This design was run with a modified .lib file in place of the original IHP SG13G2 PDK's. Gate delays, capacitances and power were changed (see the excerpt below), so these are not the results of the original IHP SG13G2. The PDK's .lef, .gds and wire RC files are unchanged.

File: src/rtl/fifo_pkg.sv
// Shared definitions for the FIFO reader: default widths and the skid buffer depth.
package fifo_pkg;

    localparam int BITS_DEFAULT = 8;
    localparam int CNTW_DEFAULT = 16;
    localparam int SKID_DEPTH   = 2;

    // Occupancy of the skid buffer, 0..SKID_DEPTH.
    typedef logic [1:0] occ_t;

endpackage

File: src/rtl/reader_skid_buf.sv
// Two-entry in-order buffer: entry 0 is always the head, a pop shifts entries toward it.
// Asynchronous active-low reset clears the contents and occupancy.
module reader_skid_buf
    import fifo_pkg::*;
#(
    parameter int BITS = BITS_DEFAULT
) (
    input  logic            clk,
    input  logic            reset,
    input  logic            wr,
    input  logic [BITS-1:0] din,
    input  logic            pop,
    output occ_t            occ,
    output logic [BITS-1:0] head
);

    logic [BITS-1:0] mem_reg [SKID_DEPTH];
    occ_t            occ_reg;
    occ_t            occ_after_pop;
    logic            pop_ok;

    // A pop against an empty buffer is ignored so occupancy can never underflow.
    assign pop_ok        = pop && (occ_reg != '0);
    assign occ_after_pop = occ_reg - {1'b0, pop_ok};

    always_ff @(posedge clk or negedge reset) begin
        if (!reset) begin
            occ_reg <= '0;
        end else begin
            occ_reg <= occ_after_pop + {1'b0, wr};
        end
    end

    // The write lands in the slot just past the remaining words after the pop.
    for (genvar gi = 0; gi < SKID_DEPTH; gi++) begin : g_entry
        logic [BITS-1:0] shift_val;

        if (gi < SKID_DEPTH - 1) begin : g_mid
            assign shift_val = mem_reg[gi + 1];
        end else begin : g_last
            assign shift_val = mem_reg[gi];
        end

        always_ff @(posedge clk or negedge reset) begin
            if (!reset) begin
                mem_reg[gi] <= '0;
            end else if (wr && (occ_after_pop == occ_t'(gi))) begin
                mem_reg[gi] <= din;
            end else if (pop_ok) begin
                mem_reg[gi] <= shift_val;
            end
        end
    end

    assign occ  = occ_reg;
    assign head = mem_reg[0];

endmodule

File: src/rtl/fifo_reader.sv
// Drains a FIFO read port into a valid/ready stream via a 2-entry skid buffer.
// Define FIFO_READER_COUNT_EN to enable the accepted-word counter on count.
module fifo_reader
    import fifo_pkg::*;
#(
    parameter int BITS = BITS_DEFAULT,
    parameter int CNTW = CNTW_DEFAULT
) (
    input  logic            clk,
    input  logic            reset,   // active low, asynchronous
    input  logic            empty,
    output logic            re,
    input  logic [BITS-1:0] q,
    output logic [BITS-1:0] dout,
    output logic            dvalid,
    input  logic            dready,
    output logic [CNTW-1:0] count
);

    logic       infl_reg;
    logic       pop;
    occ_t       occ;
    logic [2:0] pending;

    reader_skid_buf #(
        .BITS (BITS)
    ) u_buf (
        .clk   (clk),
        .reset (reset),
        .wr    (infl_reg),
        .din   (q),
        .pop   (pop),
        .occ   (occ),
        .head  (dout)
    );

    assign dvalid  = (occ != '0);
    assign pop     = dvalid && dready;
    assign pending = {1'b0, occ} + {2'b00, infl_reg} - {2'b00, pop};

    // Gating with reset keeps re low immediately, before any clock edge.
    always_comb begin
        re = 1'b0;
        if (reset && !empty && (pending < 3'(SKID_DEPTH))) begin
            re = 1'b1;
        end
    end

    always_ff @(posedge clk or negedge reset) begin
        if (!reset) begin
            infl_reg <= 1'b0;
        end else begin
            infl_reg <= re;
        end
    end

`ifdef FIFO_READER_COUNT_EN
    logic [CNTW-1:0] count_reg;

    always_ff @(posedge clk or negedge reset) begin
        if (!reset) begin
            count_reg <= '0;
        end else if (pop) begin
            count_reg <= count_reg + 1'b1;
        end
    end

    assign count = count_reg;
`else
    assign count = '0;
`endif

endmodule
File: config.mk
export PLATFORM = ihp-sg13g2
export DESIGN_NAME = fifo_reader
export DESIGN_NICKNAME = d
export VERILOG_FILES = /design/src/rtl/fifo_pkg.sv /design/src/rtl/reader_skid_buf.sv /design/src/rtl/fifo_reader.sv
export SDC_FILE = /design/constraint.sdc
export NUM_CORES = 1
export LEC_CHECK = 0
export BUFFER_PORTS_ARGS = -buffer_cell sg13g2_buf_2
export CAP_MARGIN = 20
export CORE_MARGIN = 25
export CORE_UTILIZATION = 33
export DETAILED_ROUTE_END_ITERATION = 6
export LIB_FILES = /design/modified/sg13g2_stdcell_typ_1p20V_25C.lib
export SLEW_MARGIN = 20
export SYNTH_ARGS = -nofsm -noshare
export SYNTH_HDL_FRONTEND = slang
export SYNTH_SLANG_ARGS = --single-unit
File: constraint.sdc
create_clock -name clk -period 1.7 [get_ports clk]
set_clock_uncertainty 0.15 [all_clocks]
set_input_delay 0.17 -clock clk [delete_from_list [all_inputs] [get_ports clk]]
set_output_delay 0.17 -clock clk [all_outputs]
set_load 0.005 [all_outputs]
File: ihp-sg13g2_excerpts/config.mk
# Excerpt of ihp-sg13g2/config.mk
# The design's config.mk overrides what is set with ?=.
export DONT_USE_CELLS += \
sg13g2_lgcp_1 \
sg13g2_sighold \
sg13g2_slgcp_1 \
sg13g2_dfrbp_2
export CORE_MARGIN ?= 17.5
export PLACE_DENSITY ?= 0.65
export MIN_ROUTING_LAYER    ?= Metal2
export MAX_ROUTING_LAYER    ?= Metal5
File: ihp-sg13g2_excerpts/tech.lef
# Excerpt of ihp-sg13g2/lef/sg13g2_tech.lef
LAYER Metal2
  TYPE ROUTING ;
  DIRECTION VERTICAL ;
  PITCH 0.48 ;
  WIDTH 0.20 ;
END Metal2
LAYER Metal3
  TYPE ROUTING ;
  DIRECTION HORIZONTAL ;
  PITCH 0.42 ;
  WIDTH 0.20 ;
END Metal3
LAYER Metal4
  TYPE ROUTING ;
  DIRECTION VERTICAL ;
  PITCH 0.48 ;
  WIDTH 0.20 ;
END Metal4
LAYER Metal5
  TYPE ROUTING ;
  DIRECTION HORIZONTAL ;
  PITCH 0.42 ;
  WIDTH 0.20 ;
END Metal5
# Excerpt of ihp-sg13g2/lef/sg13g2_stdcell.lef
SITE CoreSite
  CLASS CORE ;
  SIZE 0.48 BY 3.78 ;
END CoreSite
File: ihp-sg13g2_excerpts/setRC.tcl
# Excerpt of ihp-sg13g2/setRC.tcl
# Resistance in kohm and capacitance in pF, per um of wire. Final timing uses extracted values instead.
set_layer_rc -layer Metal2 -resistance 2.53519E-03 -capacitance 1.69121E-04
set_layer_rc -layer Metal3 -resistance 1.54329E-03 -capacitance 1.82832E-04
set_layer_rc -layer Metal4 -resistance 6.31424E-04 -capacitance 1.66454E-04
set_layer_rc -layer Metal5 -resistance 6.84051E-04 -capacitance 8.57431E-05
set_wire_rc -signal -resistance 2.07259E-03 -capacitance 1.73072E-04
set_wire_rc -clock -resistance 2.48603E-03 -capacitance 1.44812E-04
File: ihp-sg13g2_excerpts/modified/cells.lib
/* Modified .lib (not the original IHP SG13G2 values) */
/* Excerpt of the modified library that the flow read. It holds, for a selection of cell families,
   the type with the most instances after synthesis (run 1). It also covers part of the worst setup
   path after layout (run 1). Some of that path's arcs have their delay table, with only the index
   points near the path's slews and loads. Where several tables fit an arc's edges, the slowest sets
   its delay; tables that set no delay on this path are left out. Further tables are examples, with
   their first few index points only. Everything else is left out. */
/* /design/modified/sg13g2_stdcell_typ_1p20V_25C.lib (modified) */
library (sg13g2_stdcell_typ_1p20V_25C) {
  delay_model : table_lookup;
  capacitive_load_unit (1,pf);
  leakage_power_unit : "1pW";
  time_unit : "1ns";
  voltage_unit : "1V";
  nom_voltage : 1.2;
  power_lut_template (POWER_7x7ds1) {
    variable_1 : input_transition_time;
    variable_2 : total_output_net_capacitance;
  }
  lu_table_template (TIMING_DELAY_7x7ds1) {
    variable_1 : input_net_transition;
    variable_2 : total_output_net_capacitance;
  }
  power_lut_template (passive_POWER_7x1ds1) {
    variable_1 : input_transition_time;
  }
  cell (sg13g2_a21o_1) {
    area : 12.7008;
    pin (X) {
      direction : "output";
      function : "((A1*A2)+B1)";
      timing () {
        related_pin : "A2";
        timing_sense : positive_unate;
        timing_type : combinational;
        when : "!B1";
        cell_fall (TIMING_DELAY_7x7ds1) {
          index_1 ("0.0186, 0.0966");
          index_2 ("0.001, 0.0234");
          values ( \
            "0.173957, 0.285507", \
            "0.228021, 0.34071" \
          );
        }
      }
    }
    pin (A1) {
      direction : "input";
      capacitance : 0.00214689;
    }
    pin (A2) {
      direction : "input";
      capacitance : 0.0022178;
    }
    pin (B1) {
      direction : "input";
      capacitance : 0.00207899;
    }
  }
  cell (sg13g2_a21oi_1) {
    area : 9.072;
    cell_leakage_power : 107.608;
    pin (Y) {
      direction : "output";
      function : "!((A1*A2)+B1)";
    }
    pin (A1) {
      direction : "input";
      capacitance : 0.002381;
    }
    pin (A2) {
      direction : "input";
      capacitance : 0.0024091;
    }
    pin (B1) {
      direction : "input";
      capacitance : 0.00227385;
    }
  }
  cell (sg13g2_a21oi_2) {
    area : 14.5152;
    pin (Y) {
      direction : "output";
      function : "!((A1*A2)+B1)";
      timing () {
        related_pin : "A2";
        timing_sense : negative_unate;
        timing_type : combinational;
        cell_rise (TIMING_DELAY_7x7ds1) {
          index_1 ("0.0186, 0.0966");
          index_2 ("0.001, 0.0468");
          values ( \
            "0.088222, 0.321301", \
            "0.135889, 0.378621" \
          );
        }
      }
    }
    pin (A1) {
      direction : "input";
      capacitance : 0.0045923;
    }
    pin (A2) {
      direction : "input";
      capacitance : 0.00480342;
    }
    pin (B1) {
      direction : "input";
      capacitance : 0.00445569;
    }
  }
  cell (sg13g2_and3_1) {
    area : 12.7008;
    cell_leakage_power : 76.2642;
    pin (X) {
      direction : "output";
      function : "(A*B*C)";
      timing () {
        related_pin : "A";
        timing_sense : positive_unate;
        timing_type : combinational;
        cell_rise (TIMING_DELAY_7x7ds1) {
          index_1 ("0.0186, 0.0966, 0.174");
          index_2 ("0.001, 0.0234");
          values ( \
            "0.106082, 0.195299", \
            "0.143606, 0.233425", \
            "0.170922, 0.262552" \
          );
        }
      }
    }
    pin (A) {
      direction : "input";
      capacitance : 0.00271322;
    }
    pin (B) {
      direction : "input";
      capacitance : 0.00269042;
    }
    pin (C) {
      direction : "input";
      capacitance : 0.00269905;
    }
  }
  cell (sg13g2_buf_1) {
    area : 7.2576;
    cell_leakage_power : 119.142;
    pin (X) {
      direction : "output";
      function : "A";
      internal_power () {
        related_pin : "A";
        rise_power (POWER_7x7ds1) {
          index_1 ("0.0186, 0.0966");
          index_2 ("0.001, 0.0234");
          values ( \
            "0.00588585, 0.00630815", \
            "0.00560634, 0.00595248" \
          );
        }
      }
    }
    pin (A) {
      direction : "input";
      capacitance : 0.00158437;
    }
  }
  cell (sg13g2_buf_2) {
    area : 9.072;
    pin (X) {
      direction : "output";
      function : "A";
      timing () {
        related_pin : "A";
        timing_sense : positive_unate;
        timing_type : combinational;
        cell_rise (TIMING_DELAY_7x7ds1) {
          index_1 ("0.0966, 0.174");
          index_2 ("0.001, 0.0468");
          values ( \
            "0.154289, 0.271793", \
            "0.194259, 0.314208" \
          );
        }
      }
    }
    pin (A) {
      direction : "input";
      capacitance : 0.00183348;
    }
  }
  cell (sg13g2_dfrbpq_1) {
    area : 48.9888;
    cell_leakage_power : 490.095;
    pin (Q) {
      direction : "output";
      function : "IQ";
    }
    pin (CLK) {
      direction : "input";
      capacitance : 0.00199417;
      internal_power () {
        rise_power (passive_POWER_7x1ds1) {
          index_1 ("0.0186, 0.0966, 0.174");
          values ( \
            "0.0132562, 0.0127926, 0.0128243" \
          );
        }
      }
    }
    pin (D) {
      direction : "input";
      capacitance : 0.00102213;
    }
    pin (RESET_B) {
      direction : "input";
      capacitance : 0.0036624;
    }
    ff (IQ,IQN) {
      clear : "RESET_B'";
      clocked_on : "CLK";
      next_state : "D";
    }
  }
  cell (sg13g2_dfrbpq_2) {
    area : 50.8032;
    pin (Q) {
      direction : "output";
      function : "IQ";
      timing () {
        related_pin : "CLK";
        timing_sense : non_unate;
        timing_type : rising_edge;
        cell_fall (TIMING_DELAY_7x7ds1) {
          index_1 ("0.0186, 0.0966");
          index_2 ("0.001, 0.0468, 0.078");
          values ( \
            "0.176804, 0.242919, 0.280082", \
            "0.216635, 0.282674, 0.319877" \
          );
        }
      }
    }
    pin (CLK) {
      direction : "input";
      capacitance : 0.00200092;
    }
    pin (D) {
      direction : "input";
      capacitance : 0.00102476;
    }
    pin (RESET_B) {
      direction : "input";
      capacitance : 0.00369412;
    }
    ff (IQ,IQN) {
      clear : "RESET_B'";
      clocked_on : "CLK";
      next_state : "D";
    }
  }
  cell (sg13g2_mux2_1) {
    area : 18.144;
    cell_leakage_power : 253.729;
    pin (X) {
      direction : "output";
      function : "(!S*A0)+(S*A1)";
      timing () {
        related_pin : "A0";
        timing_sense : positive_unate;
        timing_type : combinational;
        cell_rise (TIMING_DELAY_7x7ds1) {
          index_1 ("0.0186, 0.0966");
          index_2 ("0.001, 0.0234, 0.039");
          values ( \
            "0.0824283, 0.156109, 0.202423", \
            "0.119481, 0.193509, 0.239924" \
          );
        }
      }
      internal_power () {
        related_pin : "S";
        rise_power (POWER_7x7ds1) {
          index_1 ("0.0186, 0.0966, 0.174");
          index_2 ("0.001, 0.0234");
          values ( \
            "0.00762449, 0.00794419", \
            "0.00754776, 0.00785125", \
            "0.00752155, 0.00776557" \
          );
        }
      }
    }
    pin (A0) {
      direction : "input";
      capacitance : 0.00225225;
    }
    pin (A1) {
      direction : "input";
      capacitance : 0.00233653;
    }
    pin (S) {
      direction : "input";
      capacitance : 0.00409075;
    }
  }
  cell (sg13g2_nand2b_1) {
    area : 9.072;
    cell_leakage_power : 64.309;
    pin (Y) {
      direction : "output";
      function : "!(!A_N*B)";
      timing () {
        related_pin : "A_N";
        timing_sense : positive_unate;
        timing_type : combinational;
        cell_fall (TIMING_DELAY_7x7ds1) {
          index_1 ("0.0186, 0.0966, 0.174");
          index_2 ("0.001, 0.0234");
          values ( \
            "0.103373, 0.261832", \
            "0.156516, 0.315954", \
            "0.189486, 0.349414" \
          );
        }
      }
    }
    pin (A_N) {
      direction : "input";
      capacitance : 0.00188343;
    }
    pin (B) {
      direction : "input";
      capacitance : 0.00254131;
    }
  }
  cell (sg13g2_nor2b_2) {
    area : 12.7008;
    cell_leakage_power : 197.128;
    pin (Y) {
      direction : "output";
      function : "!(A+!B_N)";
      timing () {
        related_pin : "A";
        timing_sense : negative_unate;
        timing_type : combinational;
        cell_rise (TIMING_DELAY_7x7ds1) {
          index_1 ("0.0186, 0.0966");
          index_2 ("0.001, 0.0468, 0.078");
          values ( \
            "0.0571427, 0.310467, 0.478191", \
            "0.0954279, 0.376172, 0.544156" \
          );
        }
      }
    }
    pin (A) {
      direction : "input";
      capacitance : 0.0055015;
    }
    pin (B_N) {
      direction : "input";
      capacitance : 0.00260006;
    }
  }
  cell (sg13g2_o21ai_1) {
    area : 9.072;
    cell_leakage_power : 91.1808;
    pin (Y) {
      direction : "output";
      function : "!((A1+A2)*B1)";
      timing () {
        related_pin : "A1";
        timing_sense : negative_unate;
        timing_type : combinational;
        cell_rise (TIMING_DELAY_7x7ds1) {
          index_1 ("0.0186, 0.0966");
          index_2 ("0.001, 0.0234, 0.039");
          values ( \
            "0.070852, 0.237045, 0.350843", \
            "0.101069, 0.271394, 0.385492" \
          );
        }
      }
    }
    pin (A1) {
      direction : "input";
      capacitance : 0.00262981;
    }
    pin (A2) {
      direction : "input";
      capacitance : 0.00260567;
    }
    pin (B1) {
      direction : "input";
      capacitance : 0.00250351;
    }
  }
  cell (sg13g2_or2_2) {
    area : 10.8864;
    cell_leakage_power : 121.046;
    pin (X) {
      direction : "output";
      function : "(A+B)";
      timing () {
        related_pin : "A";
        timing_sense : positive_unate;
        timing_type : combinational;
        cell_rise (TIMING_DELAY_7x7ds1) {
          index_1 ("0.0186, 0.0966");
          index_2 ("0.001, 0.0468");
          values ( \
            "0.109187, 0.226627", \
            "0.17732, 0.29602" \
          );
        }
      }
    }
    pin (A) {
      direction : "input";
      capacitance : 0.00191575;
    }
    pin (B) {
      direction : "input";
      capacitance : 0.00178123;
    }
  }
  cell (sg13g2_tielo) {
    area : 7.2576;
    cell_leakage_power : 29.5025;
    pin (L_LO) {
      direction : "output";
      function : "0";
    }
  }
  cell (sg13g2_xnor2_1) {
    area : 14.5152;
    cell_leakage_power : 153.866;
    pin (Y) {
      direction : "output";
      function : "!(A^B)";
      timing () {
        related_pin : "A";
        timing_sense : non_unate;
        timing_type : combinational;
        cell_rise (TIMING_DELAY_7x7ds1) {
          index_1 ("0.0186, 0.0966");
          index_2 ("0.001, 0.0234, 0.039");
          values ( \
            "0.0625555, 0.214377, 0.317799", \
            "0.0942285, 0.25137, 0.355211" \
          );
        }
      }
    }
    pin (A) {
      direction : "input";
      capacitance : 0.00410391;
    }
    pin (B) {
      direction : "input";
      capacitance : 0.00371447;
    }
  }
}
Results with the modified .lib:
# --- Word level (Yosys, flattened, before mapping) ---
# Cells that the tools add are included.
# W data, S select, Z words.
word_totals:
  reg_bits: 19
  latchBits: 0
  ramBits: 0
  rom_bits: 0
  in_bits: 12
  output_inout_bits: 26
  word_cells: 24
  mem_count: 0
classes:
  add_sub_neg: 4
  n_mul: 0
  n_div: 0
  n_lt_le_gt_ge: 1
  eq_ne: 1
  n_shift: 0
  mux: 4
  bitwise_logic: 0
  n_reduce_logical: 10
op_table:
  columns: ["op", "count"]
  rows:
  - ["$mux W8", 3]
  - ["$logic_and A1 B1 Y1", 6]
  - ["$reduce_bool A2 Y1", 2]
  - ["$add A2 B1 Y3", 1]
  - ["$lt A3 B2 Y1 const B", 1]
  - ["$sub A3 B1 Y3", 1]
  - ["$add A2 B1 Y2", 1]
  - ["$eq A2 B1 Y1 const B", 1]
  - ["$logic_not A2 Y1", 1]
  - ["$sub A2 B1 Y2", 1]
  - ["$logic_not A1 Y1", 1]
  - ["$mux W1", 1]

# --- Depth between registers and ports, before layout ---
# Gate-level depths: netlist (run 1).
logic_depth:
  word_depth: 7
  mapped_depth: 5
  ltp_nobuf: 3

# --- Modules after synthesis ---
# A second synthesis (run 1) with hierarchy kept.
hier_totals:
  cells_unflattened: 85
  area_unflattened_um2: 1761.7
modules_own_cells:
  columns: ["mod", "instances", "cells_per_inst", "area_per_inst_um2"]
  rows:
  - ["reader_skid_buf", 1, 58, 1504.1]
  - ["fifo_reader", 1, 27, 257.6]

# --- Least setup slack after synthesis (run 1) ---
# Ideal clock, no wire load.
synth_timing:
  path_kind: "reg2reg"
  start: "register u_buf.occ_reg[0], in the netlist u_buf.occ[0]"
  end: "register u_buf.mem_reg (netlist bit u_buf.head[0])"
  setup_ns: 0.129
  arrival_ns: 0.925
  required_ns: 1.421
  slack_ns: 0.495
  stages_incl_launch_ff: 5
  synth_period_minus_slack_ns: 1.205
  path_cell_list: "dfrbpq_1 > nor2b_2 > nand2b_1 > buf_8 > mux2_1"
synth_via:
  elab_chain_cells: 7
  elab_cells_between_ends: 8
  classes_between: "1 x add/sub; 1 x mux; 6 x reduce/logical"
synth_lines:
  columns: ["element", "line_no", "source"]
  rows:
  - ["start: declaration", "reader_skid_buf.sv:18", "occ_t occ_reg;"]
  - ["start signal: assignment", "reader_skid_buf.sv:30", "occ_reg <= occ_after_pop + {1'b0, wr};"]
  - ["$reduce_bool A2 Y1", "reader_skid_buf.sv:23, fifo_reader.sv:37", null]
  - ["$logic_and A1 B1 Y1", "fifo_reader.sv:38", "assign pop = dvalid && dready;"]
  - ["$logic_and A1 B1 Y1", "reader_skid_buf.sv:23", "assign pop_ok = pop && (occ_reg != '0);"]
  - ["$sub A2 B1 Y2", "reader_skid_buf.sv:24", "assign occ_after_pop = occ_reg - {1'b0, pop_ok};"]
  - ["$logic_not A2 Y1", "reader_skid_buf.sv:47", "end else if (wr && (occ_after_pop == occ_t'(gi))) begin"]
  - ["$logic_and A1 B1 Y1", "reader_skid_buf.sv:47", null]
  - ["$mux W8 / $reduce_bool A2 Y1 (equally long branches)", null, null]
  - ["end signal: indexed assignment", "reader_skid_buf.sv:48", "mem_reg[gi] <= din;"]
  - ["end signal: indexed assignment", "reader_skid_buf.sv:50", "mem_reg[gi] <= shift_val;"]
  - ["end: declaration", "reader_skid_buf.sv:17", "logic [BITS-1:0] mem_reg [SKID_DEPTH];"]
# Parallel ways exist; a longest one is shown, timed or not.
# A chain may end at the register's enable or synchronous reset.

# --- Final worst setup path (run 1) ---
layout_timing:
  start: "register infl_reg"
  end: "output port re"
layout_via:
  elab_chain_cells: 5
layout_lines:
  columns: ["element", "line_no", "source"]
  rows:
  - ["start: declaration", "fifo_reader.sv:20", "logic infl_reg;"]
  - ["start signal: assignment", "fifo_reader.sv:53", "infl_reg <= re;"]
  - ["$add A2 B1 Y3", "fifo_reader.sv:39", "assign pending = {1'b0, occ} + {2'b00, infl_reg} - {2'b00, pop};"]
  - ["$sub A3 B1 Y3", "fifo_reader.sv:39", null]
  - ["$lt A3 B2 Y1", "fifo_reader.sv:44", "if (reset && !empty && (pending < 3'(SKID_DEPTH))) begin"]
  - ["$logic_and A1 B1 Y1", "fifo_reader.sv:44", null]
  - ["$mux W1", "fifo_reader.sv:44", null]
  - ["end: declaration", "fifo_reader.sv:12", "output logic re,"]
# Every way passes these cells.

# --- The excerpt's cells in the synthesized netlist (run 1) ---
synth_cell_usage:
  columns: ["lib_cell", "count", "total_area_um2"]
  rows:
  - ["mux2_1", 24, 435.5]
  - ["dfrbpq_1", 19, 930.8]
  - ["buf_1", 16, 116.1]
  - ["nor2b_2", 3, 38.1]
  - ["nand2b_1", 3, 27.2]
  - ["a21oi_1", 2, 18.1]
  - ["xnor2_1", 1, 14.5]
  - ["a21o_1", 1, 12.7]
  - ["and3_1", 1, 12.7]
  - ["or2_2", 1, 10.9]
  - ["buf_2", 1, 9.1]
  - ["o21ai_1", 1, 9.1]
  - ["tielo", 1, 7.3]
  - ["types not in the excerpt (6)", 8, 117.9]
  - ["all cells", 82, 1759.9]

# --- Cell delays on the worst setup path of the routed design (run 1) ---
# With extracted wires. A load is pins plus wire; the timer also models wire resistance, so a delay can differ from the table's value at that load.
layout_path_start:
  path_kind: "reg2out"
  launch_clock_arrival_ns: 0.3116
layout_path_arcs:
  columns: ["lib_cell", "pins", "edges", "wire_delay_in_ns", "input_transition_ns", "fanout", "output_load_pF", "cell_delay_ns"]
  rows:
  - ["dfrbpq_2", "CLK -> Q", "rise -> fall", 0.0000, 0.0627, 5, 0.0192, 0.2256]
  - ["nand2b_1", "A_N -> Y", "fall -> fall", 0.0001, 0.0446, 1, 0.0046, 0.1466]
  - ["a21o_1", "A2 -> X", "fall -> fall", 0.0000, 0.0795, 2, 0.0112, 0.2671]
  - ["a21oi_2", "A2 -> Y", "fall -> rise", 0.0001, 0.0877, 2, 0.0060, 0.1566]
  - ["buf_2", "A -> X", "rise -> rise", 0.0001, 0.1076, 1, 0.0076, 0.1768]
layout_path_end:
  arrival_ns: 1.2846
  required_ns: 1.3800
  slack_ns: 0.0954

Results with the modified .lib:
==> run summary, run 1 <==
final hold viol count: 0
syn_area_per_cell: 21.5 um2
maximum root-to-sink buffer count: 2
GRT overflow: 0
total chip power: 1.60 mW
number of global-route vias before repair: 712
Max Cap Viol: 0
HPWL after detailed placement: 2600 um
Syn Inst Count: 82
remaining design rule violation count: 0
reported leakage power: 109 nW
TritonCTS clock tree: done
clock period minus worst slack: 1.60 ns
Core Box Area: 4930 um2
clock transition time at the flip-flop clock pins of the worst setup and hold paths: 0.06 ns
fraction of layout cells with a size suffix above 1: 27.6%
kind of path behind the tightest hold check: primary input to asynchronous set/reset pin
final setup vio count: 0
num ports: 38
result of the run: finished, final reports clean
root buf cell: buf_4
Storage cell area: 933 um2
H-tree lvl count: 2
maximum resistive drop on vdd: 2.03 mV
power per standard cell area: 739 nW/um2
register bit count reported by yosys: 19
Ys Warns: 1
largest fanout on the critical path: 5
Total Routing Usage GR: 3.11%
Final Max Tran Viols: 0
fill count: 298
Critical Setup Path Class: flip-flop to primary output
# port buffers: 21
antenna fix cells: 0
worst rel slew slack: 80.3%
post-synthesis sequential area ratio: 52.9%
Final Routed Wirelength: 3320 um
area added between synthesis and finish: 23.0%
pin count of the biggest net entering global routing: 9
antenna violations before repair: 0
Tap Count: 0
Slew @ Worst Pin: 0.494 ns
die area: 15100 um2
global-route wire length before repair: 4890 um
post-detailed-route count of antenna-violating nets: 0
PnR worst setup slack: 0.0954 ns
Die H: 123 um
starting density of the core: 35.7%
Std-Cell Rows: 18
Clock Sinks: 19
ratio of final minimum period to clock period: 94.4%
routed len/inst: 27.0 um
startpoint type of the worst setup path: flip-flop
worst endpoint data arrival time: 1.28 ns
Yosys cell types: 19
worst-skew pair later-pin latency: 0.31 ns
Vias/cell: 5.07
total area of multi-input combinational cells: 635 um2
most common cell after layout, fill and taps aside: mux2_1
Required @ worst endpoint: 1.38 ns
placer congestion estimate: 0.517
Max Clk Rate: 0.623 GHz
netlist area before placement: 1760 um2
detailed-router iteration count before antenna repair: 4
number of DRC markers in iteration 0: 26
max-fanout violation count: 0
Total Nets Final: 136
most frequent cells in the layout: mux2_1 (24), buf_2 (22), dfrbpq_1 (18), tielo (16), buf_1 (10)
Die X-Extent: 123 um
Critical Path End Type: primary output
Placement Setup Slack: 0.216 ns
detailed-route via count: 624
number of CTS-inserted buffers: 5
==> critical path, stage by stage (launching register included) <==
cell and delay [ns]:
dfrbpq_2 0.23, nand2b_1 0.15, a21o_1 0.27, a21oi_2 0.16, buf_2 0.18
==> where the power goes <==
group,switching [mW],total [mW],internal (mW)
logic,0.100,0.315,0.215
registers,0.0557,1.09,1.04
clock network,0.0800,0.192,0.112
==> cells in the mapped netlist (all sizes together) <==
cell type,count,area share (%)
xnor2,1,0.82
o21ai,1,0.52
a21oi,2,1.0
a21o,1,0.72
nand2b,3,1.5
tielo,1,0.41
nor2b,4,2.7
or2,2,1.1
a22oi,1,0.62
and2,1,0.52
dfrbpq,19,53
and3,1,0.72
buf,20,11
nand3,1,0.52
mux2,24,25
==> path summary, 6_finish.rpt <==
kind                                from                       endpoint  slack, ns  cells after the start
min in group clk                infl_reg                   u_buf.occ[0]       0.17                      1
max in group asynchronous          reset  u_buf.g_entry[0].shift_val[4]       0.96                      2
worst min register to register  infl_reg                   u_buf.occ[0]       0.17                      1
worst min-delay path               reset                   u_buf.occ[1]       0.02                      1
worst max-delay path            infl_reg                             re        0.1                      4
worst max register to register  infl_reg                       infl_reg       0.19                      7
==> metrics by stage <==
stage	std cells	hold slack [ns]	utilization [%]	TNS, ns	cell area [um2]
after global placement	103	0.168	38.6	0	1900
after detailed placement	103	0.167	38.6	0	1900
after floorplan	97	0.123	-	0	1870
after CTS	117	0.00111	42.8	0	2110
after global routing	123	0.0155	43.9	-0.0479	2160
final	123	0.0166	43.9	0	2160
==> cell families (layout without fill, tap and decap cells) <==
group | after synthesis | count (layout) | share of synthesized area (%)
flops | 19 | 19 | 52.9
simple gates | 12 | 12 | 7.11
compound gates | 5 | 5 | 2.88
mux | 24 | 24 | 24.7
xor+xnor | 1 | 1 | 0.825
buf+inv | 20 | 46 | 11.1
other cells | 1 | 16 | 0.412
==> metal layers <==
metal   track usage, %  vias to the layer above  routed length [um]  part of all wire [%]
Metal5               0                        -                   0                     0
Metal4               0                        0                  23                  0.69
Metal3            5.53                        4                1710                    52
Metal2            7.04                      277                1580                    48
Metal1               -                      343                   -                     -
==> timing repair <==
item	CTS	global route
gates resized for setup	0	3
setup buffers	0	6
hold buffers	8	0
hold endpoints to repair	16	0
endpoints found under the setup margin	0	1
==> layout make-up <==
cell class | count | area share, %
clock buffer | 5 | 3.35
timing repair buffer | 40 | 18.6
multi-input combinational | 42 | 29.3
clock inverter | 1 | 0.251
tie | 16 | 5.36
sequential | 19 | 43.1
Power figures use the tool's default switching activity.
==> inputs of run 2 (changes only) <==
--- a/config.mk
+++ b/config.mk
@@ -7,10 +7,14 @@
 export LEC_CHECK = 0
 export BUFFER_PORTS_ARGS = -buffer_cell sg13g2_buf_2
 export CAP_MARGIN = 20
+export CELL_PAD_IN_SITES_DETAIL_PLACEMENT = 1
+export CELL_PAD_IN_SITES_GLOBAL_PLACEMENT = 2
 export CORE_MARGIN = 25
 export CORE_UTILIZATION = 33
 export DETAILED_ROUTE_END_ITERATION = 6
 export LIB_FILES = /design/modified/sg13g2_stdcell_typ_1p20V_25C.lib
+export PLACE_DENSITY_LB_ADDON = 0.1
+export REMOVE_ABC_BUFFERS = 1
 export SLEW_MARGIN = 20
 export SYNTH_ARGS = -nofsm -noshare
 export SYNTH_HDL_FRONTEND = slang
Results with the modified .lib:
==> run summary, run 2 (same netlist as run 1, synthesis figures left out) <==
starting density of the core: 35.7% (unchanged)
Max Cap Viol: 0 (unchanged)
reg-to-reg endpoint: u_buf.head[3]
Worst Reg-to-Reg Cells: 3 (-4)
Critical R2R Launch: u_buf.occ[0]
detailed-router iteration count before antenna repair: 4 (unchanged)
routed len/inst: 27.3 um (+1.5%)
largest fanout on the critical path: 5 (unchanged)
Max Clk Rate: 0.634 GHz (+1.8%)
unrepaired setup endpoints after global routing: no
Total Nets Final: 132 (-2.9%)
worst setup path startpoint: infl_reg
result of the run: finished, final reports clean
Worst Setup EP: re
placer congestion estimate: 0.503 (-2.6%)
Slew @ Worst Pin: 0.538 ns (+0.0448 ns)
Core Box Area: 4930 um2 (unchanged)
clock transition time at the flip-flop clock pins of the worst setup and hold paths: 0.06 ns (about the same)
number of DRC markers in iteration 0: 22 (-15%)
number of buffers added for setup after CTS: 0 (unchanged)
worst rel slew slack: 78.5% (-1.8 points)
reported leakage power: 105 nW (-3.2%)
kind of path behind the tightest hold check: primary input to flip-flop
most common cell after layout, fill and taps aside: mux2_1
Clock Sinks: 19 (unchanged)
power per standard cell area: 740 nW/um2 (+0.17%)
TritonCTS clock tree: done
num ports: 38 (unchanged)
detailed-route via count: 598 (-4.2%)
clock period minus worst slack: 1.58 ns (-0.0284 ns)
maximum resistive drop on vdd: 2.69 mV (+32%)
startpoint type of the worst setup path: flip-flop
worst-skew pair later-pin latency: 0.31 ns (about the same)
post-detailed-route count of antenna-violating nets: 0 (unchanged)
fraction of layout cells with a size suffix above 1: 26.1% (-1.6 points)
worst endpoint data arrival time: 1.26 ns (-0.02 ns)
die area: 15100 um2 (unchanged)
number of CTS-inserted buffers: 5 (unchanged)
Required @ worst endpoint: 1.38 ns (about the same)
antenna violations before repair: 0 (unchanged)
finished layout cell area: 2150 um2 (-0.84%)
Die H: 123 um (unchanged)
final setup vio count: 0 (unchanged)
ratio of final minimum period to clock period: 92.7% (-1.7 points)
maximum root-to-sink buffer count: 2 (unchanged)
GRT overflow: 0 (unchanged)
H-tree lvl count: 2 (unchanged)
Total Routing Usage GR: 3.08% (-0.026 points)
antenna fix cells: 0 (unchanged)
Vias/cell: 5.03 (-0.95%)
area added between synthesis and finish: 22.0%
root buf cell: buf_4
r2r setup slk: 0.25 ns (+0.06 ns)
HPWL after detailed placement: 2610 um (+0.40%)
Critical Setup Path Class: flip-flop to primary output
Critical Path End Type: primary output
final hold viol count: 0 (unchanged)
number of global-route vias before repair: 694 (-2.5%)
Tap Count: 0 (unchanged)
remaining design rule violation count: 0 (unchanged)
global-route wire length before repair: 5020 um (+2.7%)
Final Max Tran Viols: 0 (unchanged)
total chip power: 1.59 mW (-0.67%)
Post-Route Setup TNS: 0 ns (unchanged)
most frequent cells in the layout: mux2_1 (24), buf_2 (20), dfrbpq_1 (18), tielo (16), dlygate4sd3_1 (10)
placement-stage cell area: 1910 um2 (+0.29%)
max-fanout violation count: 0 (unchanged)
pin count of the biggest net entering global routing: 9 (unchanged)
Final Routed Wirelength: 3250 um (-1.8%)
# port buffers: 21 (unchanged)
Die X-Extent: 123 um (unchanged)
Std-Cell Rows: 18 (unchanged)
[run 2: per-layer routing]
metal / global-route usage, % / vias up / wire [um]
Metal5: 0 / - / 0
Metal4: 0 / 0 / 0
Metal3: 5.23 / 0 / 1530
Metal2: 7.30 / 261 / 1720
Metal1: - / 337 / -
[run 2: power breakdown]
group          internal (mW)  switching, mW  total [mW]
registers               1.04         0.0563        1.09
clock network          0.112         0.0779       0.190
logic                  0.213         0.0929       0.306
[run 2: layout make-up]
cell class,count,area (um2)
Clock buffer,5,72.6
Clock inverter,1,5.44
Fill cell,330,2790
Multi-Input combinational cell,42,631
Sequential cell,19,933
Tie cell,16,116
Timing Repair Buffer,36,388
[run 2: worst max-delay path, stage by stage, from the launching register on]
cell and delay, ns:
dfrbpq_2 0.23, nor2b_1 0.22, or2_1 0.21, a21oi_2 0.12
buf_2 0.16
[run 2: worst min-delay path by stage]
stage                                     to                          start  slack (ns)  cells past startpoint
2_1_floorplan                       infl_reg                          reset        0.12                      0
3_5_place_dp   u_buf.g_entry[0].shift_val[0]  u_buf.g_entry[0].shift_val[0]        0.18                      1
5_1_grt                             infl_reg                          reset        0.06                      3
6_report                            infl_reg                          reset        0.04                      3
4_1_cts        u_buf.g_entry[0].shift_val[1]                          reset       0.003                      1
3_3_place_gp   u_buf.g_entry[0].shift_val[0]  u_buf.g_entry[0].shift_val[0]        0.17                      1
[run 2: through the flow]
step	util, %	std cells	worst slack [ns]	hold WS (ns)
6_report	43.5	119	0.124	0.0394
5_1_grt	43.5	119	0.0231	0.0598
4_1_cts	43.2	119	0.0326	0.00302
3_5_place_dp	38.7	104	0.206	0.176
3_3_place_gp	38.7	104	0.212	0.174
2_1_floorplan	-	77	0.336	0.123
[run 2: repair_timing]
item / in CTS / in global routing
hold endpoints to repair: 17 / 2
hold buffers: 9 / 1
setup endpoints to repair: 0 / 1
resized for setup: 0 / 2
==> inputs of run 3 (changes only) <==
--- a/config.mk
+++ b/config.mk
@@ -15,7 +15,9 @@
 export LIB_FILES = /design/modified/sg13g2_stdcell_typ_1p20V_25C.lib
 export PLACE_DENSITY_LB_ADDON = 0.1
 export REMOVE_ABC_BUFFERS = 1
+export SETUP_SLACK_MARGIN = 0.2
 export SLEW_MARGIN = 20
 export SYNTH_ARGS = -nofsm -noshare
 export SYNTH_HDL_FRONTEND = slang
+export SYNTH_HIERARCHICAL = 1
 export SYNTH_SLANG_ARGS = --single-unit
Results with the modified .lib:
==> run summary, run 3 <==
final hold viol count: 1 (+1)
TritonCTS clock tree: done
sw power: 0.350 mW (+54%)
Yosys cell types: 19 (unchanged)
largest fanout on the critical path: 5 (unchanged)
result of the run: finished with violations
finished layout cell area: 2410 um2 (+12%)
routed len/inst: 26.9 um (-1.5%)
ranking of synthesized cells by instance count: mux2_1 (24), dfrbpq_1 (19), buf_1 (17), nand2b_1 (3), nor2b_2 (3)
most frequent cells in the layout: buf_2 (27), mux2_1 (24), dfrbpq_1 (18), tielo (16), buf_1 (14)
most common cell after layout, fill and taps aside: buf_2
# port buffers: 21 (unchanged)
remaining design rule violation count: 0 (unchanged)
detailed-router iteration count before antenna repair: 4 (unchanged)
netlist area before placement: 1760 um2 (+0.10%)
Final Max Tran Viols: 0 (unchanged)
Syn Inst Count: 85 (+3.7%)
kind of path behind the tightest hold check: primary input to flip-flop
post-synthesis sequential area ratio: 52.8% (-0.054 points)
maximum resistive drop on vdd: 4.94 mV (+84%)
Yosys top cell area share: 52.8% (-0.054 points)
Clock Sinks: 19 (unchanged)
post-layout utilization of the core: 48.9% (+5.4 points)
starting density of the core: 35.7% (+0.037 points)
fraction of layout cells with a size suffix above 1: 32.4% (+6.3 points)
Critical Path End Type: flip-flop
number of global-route vias before repair: 846 (+22%)
Ys Warns: 4 (+3)
post-detailed-route count of antenna-violating nets: 0 (unchanged)
portion of total power attributed to sequential cells: 58.2% (-11 points)
Std-Cell Rows: 18 (unchanged)
fraction of power spent switching nets: 18.0% (+3.7 points)
global-route wire length before repair: 5850 um (+17%)
worst endpoint data arrival time: 1.68 ns (+0.42 ns)
reported leakage power: 101 nW (-4.2%)
Max Cap Viol: 0 (unchanged)
violated checks: negative hold slack
detailed-route via count: 716 (+20%)
clock transition time at the flip-flop clock pins of the worst setup and hold paths: 0.06 ns (about the same)
number of DRC markers in iteration 0: 33 (+50%)
pin count of the biggest net entering global routing: 9 (unchanged)
Critical Setup Path Class: flip-flop to flip-flop
library cell occupying the most area in the post-synthesis netlist: dfrbpq_1
r2r setup slk: 0.06 ns (-0.19 ns)
Pint: 1.59 mW (+17%)
HPWL after detailed placement: 2810 um (+7.6%)
Layout Cells excl Fill: 142 (+19%)
Core Box Area: 4930 um2 (unchanged)
placement-stage cell area: 1950 um2 (+2.3%)
root buf cell: buf_4
worst rel slew slack: 89.2% (+11 points)
syn_area_per_cell: 20.7 um2 (-3.4%)
antenna fix cells: 0 (unchanged)
placer congestion estimate: 0.480 (-4.6%)
Total Routing Usage GR: 3.55% (+0.47 points)
worst-skew pair later-pin latency: 0.31 ns (about the same)
number of hold-repair buffers added at the cts stage: 9 (unchanged)
Placement Setup Slack: -0.0497 ns (-0.256 ns)
Vias/cell: 5.04 (+0.34%)
Final Routed Wirelength: 3830 um (+18%)
Min Hold Slack: -0.00289 ns (-0.0423 ns)
unrepaired setup endpoints after global routing: yes
Slew @ Worst Pin: 0.271 ns (-0.268 ns)
clock network fraction of total power: 10.1% (-1.8 points)
Total Nets Final: 155 (+17%)
number of CTS-inserted buffers: 5 (unchanged)
ratio of final minimum period to clock period: 96.5% (+3.7 points)
most common cell in the netlist: mux2_1
Area contributors post-synth: dfrbpq_1 (53%), mux2_1 (25%), buf_1 (7.0%)
area added between synthesis and finish: 36.9%
fill count: 321 (-2.7%)
Die H: 123 um (about the same)
Post-Route Setup TNS: 0 ns (unchanged)
power share of the combinational group: 31.7% (+13 points)
clock period minus worst slack: 1.64 ns (+0.0635 ns)
antenna violations before repair: 0 (unchanged)
top_reg_cell synth: dfrbpq_1
Required @ worst endpoint: 1.74 ns (+0.36 ns)
num ports: 38 (unchanged)
GRT overflow: 0 (unchanged)
total chip power: 1.94 mW (+22%)
final setup vio count: 0 (unchanged)
Tap Count: 0 (unchanged)
max-fanout violation count: 0 (unchanged)
startpoint type of the worst setup path: flip-flop
Max Clk Rate: 0.610 GHz (-3.9%)
die area: 15100 um2 (about the same)
maximum root-to-sink buffer count: 2 (unchanged)
register bit count reported by yosys: 19 (unchanged)
PnR worst setup slack: 0.0602 ns (-0.0635 ns)
Placed Instances: 109 (+4.8%)
power per standard cell area: 806 nW/um2 (+9.0%)
H-tree lvl count: 2 (unchanged)
Die X-Extent: 123 um (about the same)
[run 3: power by group through the flow]
| stage | clock (mW) | sequential (mW) | combinational, mW |
|---|---|---|---|
| after floorplan | 0 | 1.15 | 0.292 |
| after global placement | 0 | 1.14 | 0.476 |
| after detailed placement | 0 | 1.15 | 0.480 |
| after CTS | 0.205 | 1.14 | 0.577 |
| after global routing | 0.221 | 1.15 | 0.680 |
| final | 0.196 | 1.13 | 0.616 |
[run 3: final cells by class]
class                           count  area [um2]  share of cell area (%)
Clock inverter                      1        5.44                   0.226
Multi-Input combinational cell     44         666                    27.6
Inverter                            2        16.3                   0.677
Timing Repair Buffer               55         602                    25.0
Sequential cell                    19         933                    38.7
Tie cell                           16         116                    4.82
Clock buffer                        5        72.6                    3.01
[run 3: logic make-up after synthesis]
family,count (synthesis),share of synthesized area (%)
AOI/OAI and AO/OA,9,5.77
xor gates and xnor gates,1,0.824
buffers and inverters,21,9.78
DFF,19,52.8
muxes,24,24.7
other,1,0.412
and+or+nand+nor,10,5.66
[run 3: worst paths after layout]
path,startpoint,endpoint,cells after the start
max,u_buf/occ[1],u_buf/g_entry[0].shift_val[1],7
min,empty,infl_reg,3
max reg2reg,u_buf/occ[1],u_buf/g_entry[0].shift_val[1],7
min reg2reg,u_buf/g_entry[0].shift_val[1],u_buf/g_entry[0].shift_val[1],1
max in group asynchronous,reset,u_buf/head[7],2
min in group asynchronous,reset,u_buf/g_entry[0].shift_val[4],2
[run 3: critical path, stage by stage, from the launching register on]
cell and delay, ns:
dfrbpq_1 0.21, or2_1 0.13, nand2_2 0.11, inv_4 0.08, nor2b_2 0.10, a22oi_1 0.27, buf_2 0.29, mux2_1 0.19
[run 3: routing by layer]
layer	GRT usage, %	part of all wire [%]	vias to the layer above	routed length (um)
Metal1	-	-	388	-
Metal2	8.64	54	326	2080
Metal3	5.85	46	2	1750
Metal4	0	0.10	0	4
Metal5	0	0	-	0
[run 3: what timing repair did]
item | in CTS | in global routing
setup buffers | 15 | 3
pin swaps | 4 | 3
gates resized for setup | 13 | 5
endpoints found under the setup margin | 17 | 18
hold endpoints to repair | 19 | 1
